## src/rtl/wash_sequencer.sv

```systemverilog
// Programme-timing stage of the washing machine controller: sequences the wash,
// rinse and spin stages through fill/agitate/drain/spin phases on a 1 s tick.
module wash_sequencer #(
  parameter int CLK_PER_SEC = 100_000_000,
  parameter int WASH_T      = 9,
  parameter int RINSE_T     = 6,
  parameter int SPIN_T      = 6,
  parameter int DRAIN_T     = 3
) (
  input  logic       clk,
  input  logic       reset,
  input  logic       power,
  input  logic [1:0] run_state,
  input  logic [2:0] model,
  input  logic [2:0] water,
  output logic       inwater_light,
  output logic       outwater_light,
  output logic [1:0] current_program,
  output logic [6:0] current_time,
  output logic [6:0] total_time,
  output logic       finish
);

  typedef enum logic [2:0] {
    S_IDLE,
    S_FILL,
    S_AGITATE,
    S_DRAIN,
    S_SPIN,
    S_DONE
  } state_e;

  typedef enum logic [1:0] {
    STG_WASH,
    STG_RINSE,
    STG_SPIN
  } stage_e;

  localparam int              PW         = (CLK_PER_SEC > 1) ? $clog2(CLK_PER_SEC) : 1;
  localparam logic [PW-1:0]   PRESC_LAST = PW'(CLK_PER_SEC - 1);
  localparam logic [1:0]      RUN_GO     = 2'b01;
  localparam logic [1:0]      RUN_PAUSE  = 2'b10;
  localparam logic [2:0]      POS_DONE   = 3'd7;

  // The programme is a linear list of positions: 0-2 wash fill/agitate/drain,
  // 3-5 rinse fill/agitate/drain, 6 spin, 7 done. Disabled or 0-length ones are skipped.
  function automatic logic [7:0] pos_len(input logic [2:0] pos, input logic [2:0] wat);
    case (pos)
      3'd0, 3'd3: pos_len = {5'd0, wat};
      3'd1:       pos_len = 8'(WASH_T);
      3'd4:       pos_len = 8'(RINSE_T);
      3'd2, 3'd5: pos_len = 8'(DRAIN_T);
      3'd6:       pos_len = 8'(SPIN_T);
      default:    pos_len = 8'd0;
    endcase
  endfunction

  function automatic logic pos_enabled(input logic [2:0] pos, input logic [2:0] mask,
                                       input logic [2:0] wat);
    logic stage_on;
    case (pos)
      3'd0, 3'd1, 3'd2: stage_on = mask[2];
      3'd3, 3'd4, 3'd5: stage_on = mask[1];
      3'd6:             stage_on = mask[0];
      default:          stage_on = 1'b0;
    endcase
    pos_enabled = stage_on && (pos_len(pos, wat) != 8'd0);
  endfunction

  function automatic logic [2:0] next_pos(input logic [3:0] from, input logic [2:0] mask,
                                          input logic [2:0] wat);
    next_pos = POS_DONE;
    for (int p = 6; p >= 0; p--) begin
      if (p >= int'(from) && pos_enabled(3'(p), mask, wat)) next_pos = 3'(p);
    end
  endfunction

  function automatic state_e pos_state(input logic [2:0] pos);
    case (pos)
      3'd0, 3'd3: pos_state = S_FILL;
      3'd1, 3'd4: pos_state = S_AGITATE;
      3'd2, 3'd5: pos_state = S_DRAIN;
      3'd6:       pos_state = S_SPIN;
      default:    pos_state = S_DONE;
    endcase
  endfunction

  function automatic stage_e pos_stage(input logic [2:0] pos);
    case (pos)
      3'd0, 3'd1, 3'd2: pos_stage = STG_WASH;
      3'd3, 3'd4, 3'd5: pos_stage = STG_RINSE;
      default:          pos_stage = STG_SPIN;
    endcase
  endfunction

  function automatic logic [2:0] pos_of(input state_e st, input stage_e stg);
    logic [2:0] base;
    base = (stg == STG_RINSE) ? 3'd3 : 3'd0;
    case (st)
      S_FILL:    pos_of = base;
      S_AGITATE: pos_of = base + 3'd1;
      S_DRAIN:   pos_of = base + 3'd2;
      default:   pos_of = 3'd6;
    endcase
  endfunction

  function automatic logic [6:0] total_of(input logic [2:0] mask, input logic [2:0] wat);
    logic [9:0] sum;
    sum = '0;
    if (mask[2]) sum = sum + 10'(wat) + 10'(WASH_T) + 10'(DRAIN_T);
    if (mask[1]) sum = sum + 10'(wat) + 10'(RINSE_T) + 10'(DRAIN_T);
    if (mask[0]) sum = sum + 10'(SPIN_T);
    total_of = (sum > 10'd127) ? 7'd127 : sum[6:0];
  endfunction

  state_e        state_q, state_d;
  stage_e        stage_q, stage_d;
  logic [7:0]    phase_q, phase_d;
  logic [PW-1:0] presc_q, presc_d;
  logic [2:0]    model_q, model_d;
  logic [2:0]    water_q, water_d;
  logic [6:0]    ctime_q, ctime_d;
  logic [6:0]    ttime_q, ttime_d;
  logic          inwater_q, inwater_d;
  logic          outwater_q, outwater_d;
  logic [1:0]    prog_q, prog_d;
  logic          finish_q, finish_d;

  logic [2:0] model_eff;
  logic [2:0] water_eff;
  logic [6:0] preview;
  logic       tick;
  logic       enter;
  logic [2:0] nxt;
  logic [2:0] enter_wat;

  assign model_eff = (model == 3'b000) ? 3'b111 : model;
  assign water_eff = (water == 3'd0) ? 3'd1 : water;
  assign preview   = total_of(model_eff, water_eff);

  // NOTE: every variable gets a default at the top of the block so no path leaves it unassigned (no latch).
  always_comb begin
    state_d   = state_q;
    stage_d   = stage_q;
    phase_d   = phase_q;
    presc_d   = presc_q;
    model_d   = model_q;
    water_d   = water_q;
    ctime_d   = ctime_q;
    ttime_d   = ttime_q;
    tick      = 1'b0;
    enter     = 1'b0;
    nxt       = POS_DONE;
    enter_wat = water_q;

    if (!power) begin
      state_d = S_IDLE;
      presc_d = '0;
      phase_d = '0;
      ctime_d = preview;
      ttime_d = preview;
    end else begin
      case (state_q)
        S_IDLE: begin
          ctime_d = preview;
          ttime_d = preview;
          if (run_state == RUN_GO) begin
            model_d   = model_eff;
            water_d   = water_eff;
            presc_d   = '0;
            nxt       = next_pos(4'd0, model_eff, water_eff);
            enter_wat = water_eff;
            enter     = 1'b1;
          end
        end
        S_DONE: begin
          if (run_state != RUN_GO && run_state != RUN_PAUSE) begin
            state_d = S_IDLE;
            ctime_d = preview;
            ttime_d = preview;
          end
        end
        default: begin
          if (run_state == RUN_GO) begin
            tick    = (presc_q == PRESC_LAST);
            presc_d = tick ? '0 : presc_q + PW'(1);
            if (tick) begin
              phase_d = phase_q - 8'd1;
              if (ctime_q != 7'd0) ctime_d = ctime_q - 7'd1;
              // Phase expiry loads the next non-empty position in the same cycle.
              if (phase_q <= 8'd1) begin
                nxt   = next_pos({1'b0, pos_of(state_q, stage_q)} + 4'd1, model_q, water_q);
                enter = 1'b1;
              end
            end
          end else if (run_state != RUN_PAUSE) begin
            state_d = S_IDLE;
            presc_d = '0;
            phase_d = '0;
            ctime_d = preview;
            ttime_d = preview;
          end
        end
      endcase
    end

    if (enter) begin
      state_d = pos_state(nxt);
      stage_d = pos_stage(nxt);
      phase_d = pos_len(nxt, enter_wat);
    end
    if (state_d == S_DONE) ctime_d = 7'd0;

    inwater_d  = (state_d == S_FILL);
    outwater_d = (state_d == S_DRAIN);
    finish_d   = (state_d == S_DONE);
    case (state_d)
      S_FILL, S_AGITATE, S_DRAIN: prog_d = (stage_d == STG_RINSE) ? 2'b10 : 2'b01;
      S_SPIN:                     prog_d = 2'b11;
      default:                    prog_d = 2'b00;
    endcase
  end

  // NOTE: sequential state uses non-blocking assignments so every flop samples pre-edge values.
  always_ff @(posedge clk or negedge reset) begin
    if (!reset) begin
      state_q    <= S_IDLE;
      stage_q    <= STG_WASH;
      phase_q    <= '0;
      presc_q    <= '0;
      model_q    <= '0;
      water_q    <= '0;
      ctime_q    <= '0;
      ttime_q    <= '0;
      inwater_q  <= 1'b0;
      outwater_q <= 1'b0;
      prog_q     <= 2'b00;
      finish_q   <= 1'b0;
    end else begin
      state_q    <= state_d;
      stage_q    <= stage_d;
      phase_q    <= phase_d;
      presc_q    <= presc_d;
      model_q    <= model_d;
      water_q    <= water_d;
      ctime_q    <= ctime_d;
      ttime_q    <= ttime_d;
      inwater_q  <= inwater_d;
      outwater_q <= outwater_d;
      prog_q     <= prog_d;
      finish_q   <= finish_d;
    end
  end

  assign inwater_light   = inwater_q;
  assign outwater_light  = outwater_q;
  assign current_program = prog_q;
  assign current_time    = ctime_q;
  assign total_time      = ttime_q;
  assign finish          = finish_q;

endmodule
```

## config.mk

```make
export PLATFORM = ihp-sg13g2
export DESIGN_NAME = wash_sequencer
export DESIGN_NICKNAME = d
export VERILOG_FILES = /design/src/rtl/wash_sequencer.sv
export SDC_FILE = /design/constraint.sdc
export NUM_CORES = 1
export LEC_CHECK = 0
export ABC_AREA = 1
export ABC_CLOCK_PERIOD_IN_PS = 2600
export BUFFER_PORTS_ARGS = -buffer_cell sg13g2_buf_2
export CELL_PAD_IN_SITES_DETAIL_PLACEMENT = 1
export CELL_PAD_IN_SITES_GLOBAL_PLACEMENT = 1
export CORE_AREA = 20 20 144 147
export CTS_BUF_LIST = sg13g2_buf_16
export DETAILED_ROUTE_END_ITERATION = 16
export DIE_AREA = 0 0 164 167
export GPL_TIMING_DRIVEN = 0
export PLACE_DENSITY_LB_ADDON = 0.1
export SLEW_MARGIN = 20
export SYNTH_ARGS = -nofsm -noshare
export SYNTH_HDL_FRONTEND = slang
export SYNTH_SLANG_ARGS = --single-unit
```

## constraint.sdc

```tcl
create_clock -name clk -period 2.6 [get_ports clk]
set_input_delay 0.52 -clock clk [delete_from_list [all_inputs] [get_ports clk]]
set_output_delay 0.52 -clock clk [all_outputs]
set_load 0.01 [all_outputs]
```

==> impl_results.md <==
- Status: finished with violations
- Failing checks: fanout limit
- Slew margin rel.: 0.8399
- Slew Limit Fails: 0
- Via density: 5.844
- Initial drt markers: 132
- Total Power: 3.731 mW
- XOR/XNOR Fraction of Synth Area: 0.01446
- Slew @ Worst Pin: 0.4015 ns
- CTS tree: built
- Post-Syn Area: 7027 um2
- Compound-Gate Fraction of Synth Area: 0.1141
- Layout Skew: 0.004754 ns
- Tapcells: 0
- Worst-Skew Late Latency: 0.21 ns
- Period utilisation layout: 0.9159
- Die width: 164 um
- CP max stage cell: nand2_2
- Metal3 wire len: 6.302 mm
- Max cap viols: 0
- Max Fanout on Critical Path: 8
- Ant. Diodes: 0
- Hold Crit Class: flip-flop to flip-flop
- Area leader, netlist: dfrbpq_1
- Cell Pwr Density: 453.7 nW/um2
- Port-buffer cells: 28
- Initial antenna violation count: 0
- Final nets: 617
- GRT overflow: 0
- Worst-case reg-to-reg path depth: 22
- Synth top area cells: dfrbpq_1, nand2_1, nor2_1
- Arrival time at the worst endpoint: 2.46 ns
- Commonest cells after routing, fill and taps aside: nand2_1, inv_1, nor2_1
- Final WS setup: 0.2187 ns
- Final Hold Fails: 0
- Worst EP required: 2.68 ns
- Routed vias: 3530
- Fillers: 1080
- Worst path most repeated cell: nor2_2
- Largest family of logic cells by synthesized area: simple AND/OR/NAND/NOR gates
- Post-DR wirelength/cell: 23.42 um
- First-pass GRT wire length: 23.31 mm
- Die ar.: 27390 um2
- Sequential area share after synthesis: 0.4462
- Hold Path Sink: total_time[2]$_DFFE_PN0P_
- Worst Setup End Kind: flip-flop
- Syn avg cell area: 13.06 um2
- Syn_nets: 549
- Post-synthesis cell type count: 31
- CTS sink count: 64
- Num rows: 32
- WL Metal2: 7.640 mm
- Crit start category: primary input
- Predominant post-synthesis flop cell: dfrbpq_1
- Crit-path max cell delay: 0.13 ns
- RR Startpoint: presc_q[3]$_DFFE_PN0P_
- R2r setup slk: 0.22 ns
- IO Count: 30
- H-Tree Level Count: 4
- Crit path kind: primary input to flip-flop
- #FFs+latches synth: 64
- Synth top area share: 0.4462
- Static Leak: 404.0 nW
- Number of global-route vias before repair: 3790
- Max VDD drop: 0.005391 V
- Commonest non-fill, non-tap cell in the layout: nand2_1
- Height of the die: 167 um
- Pre-CTS setup slack: -0.1206 ns
- Period minus WS final: 2.381 ns
- Final ANT Viol Nets: 0
- DR pass1 iterations: 4
- Core area: 14980 um2
- Worst hold stages: 2
- Synth Warn #: 1
- Placer Congestion: 0.4776
- Mapped Cells: 538
- Fraction of layout cells with a size suffix above 1: 0.1672
- CP Cell Sequence: buf_2 -> inv_2 -> nor2_2 -> inv_2 -> nor2_2 -> inv_2 -> nor2_2 -> inv_1 -> o21ai_1 -> nand2_2 -> nor2_2 -> nand2_1 -> nand3_1 -> buf_4 -> nor2b_2 -> nand2_2 -> buf_8 -> buf_2 -> nand2_2 -> nor2b_2 -> buf_8 -> buf_2 -> nand2_1 -> o21ai_1
- Post-synthesis simple-gate area fraction: 0.3305
- GR Util All Layers: 0.07340
- Synth-to-layout area growth: 17.02%
- Fin Setup TNS: 0 ns
- Final Routed Wirelength: 14.15 mm
- Routed length on Metal4: 195 um
- Clock Path Buffers: 2
- Clock-pin slew of the registers on the worst-case setup and hold paths: 0.03 ns
- Total clock buffers created by CTS: 17
- Max-fanout violation count: 1
- Largest net degree at the start of global routing: 17
- HPWL Detailed: 10.81 mm
- Post-synthesis mux area share: 0.002582
- Drt drc: 0
- Worst Hold Launch: total_time[2]$_DFFE_PN0P_
- Fmax: 419.9 MHz
- Final setup fails: 0
- Initial Util: 0.4691
- RR Endpoint: current_time[5]$_DFFE_PN0P_
- Root buffer cell: buf_16
cell usage after synthesis, types with 4 or more instances:
cell	number
nor3_1	24
a21oi_1	39
xor2_1	4
nor2b_1	5
inv_2	8
dfrbpq_1	64
inv_1	86
nand2_1	93
nor2_1	71
nand3b_1	4
nor2b_2	4
nand2_2	19
o21ai_1	41
nor2_2	11
nand3_1	31
buf_1	4
sequential cells by signal, indices dropped and copies added (netlist names):
| register | cells |
|---|---|
| water_q | 3 |
| phase_q | 8 |
| outwater_light | 1 |
| finish | 1 |
| current_program | 2 |
| state_q | 3 |
| stage_q | 2 |
| model_q | 3 |
| total_time | 6 |
| inwater_light | 1 |
| presc_q | 27 |
| current_time | 7 |
logic make-up (layout without fill, tap and decap cells):
logic type | count (synthesis) | in the layout
buffers and inverters | 103 | 169
xor gates and xnor gates | 7 | 7
other | 1 | 1
and+or+nand+nor | 276 | 276
AOI/OAI and AO/OA | 86 | 86
muxes | 1 | 1
DFF | 64 | 64
repair_timing:
action                                  CTS  global route
pin swaps                                 1             1
hold buffers                              0             0
resized for setup                         0             3
setup buffers                             2             2
endpoints found under the setup margin    3             5
endpoints found under the hold margin     0             0
how the worst max path moves through the flow:
stage / slack (ns) / cells after the start / to / start
2_1_floorplan: 0.56 / 22 / total_time[1]$_DFFE_PN0P_ / run_state[0]
3_3_place_gp: 0.21 / 23 / total_time[1]$_DFFE_PN0P_ / run_state[0]
3_5_place_dp: -0.12 / 24 / current_time[5]$_DFFE_PN0P_ / run_state[0]
4_1_cts: 0.05 / 22 / current_time[5]$_DFFE_PN0P_ / presc_q[3]$_DFFE_PN0P_
5_1_grt: -0.02 / 22 / current_time[5]$_DFFE_PN0P_ / presc_q[3]$_DFFE_PN0P_
6_report: 0.22 / 24 / current_time[5]$_DFFE_PN0P_ / run_state[0]
critical path, delay by kind of cell:
kind / cells / cell delay, ns
AND/OR/NAND/NOR: 12 / 0.98
AO/OA/AOI/OAI: 2 / 0.16
buffers and inverters: 10 / 0.82
cell type report:
class	count	area, um2	share of cell area
Buffer	9	114.3	0.01390
Clock buffer	17	771.1	0.09378
Inverter	94	526.2	0.06399
Multi-Input combinational cell	370	3251	0.3954
Sequential cell	64	3135	0.3813
Tie cell	1	7.258	0.0008826
Timing Repair Buffer	49	417.3	0.05075
power by group:
part	internal, mW	total (mW)	switching [mW]
combinational	0.283	0.742	0.459
sequential	1.59	1.68	0.0883
clock	0.941	1.31	0.365
routing by layer:
metal / vias up / track usage / share of wire
Metal4: 2 / 0 / 0.014
Metal2: 1612 / 0.1841 / 0.54
Metal1: 1888 / - / -
Metal3: 28 / 0.1162 / 0.45
Metal5: - / 0 / 0.00057
stage by stage:
| stage | hold WS [ns] | cells | instance area [um2] | util |
|---|---|---|---|---|
| after CTS | 0.2923 | 602 | 8197 | 0.5472 |
| after detailed placement | 0.2830 | 583 | 7405 | 0.4943 |
| after global routing | 0.3101 | 604 | 8223 | 0.5489 |
| after global placement | 0.2761 | 566 | 7281 | 0.4861 |
| final | 0.2879 | 604 | 8223 | 0.5489 |
| after floorplan | 0.2631 | 538 | 7027 | - |
Power figures use the tool's default switching activity.
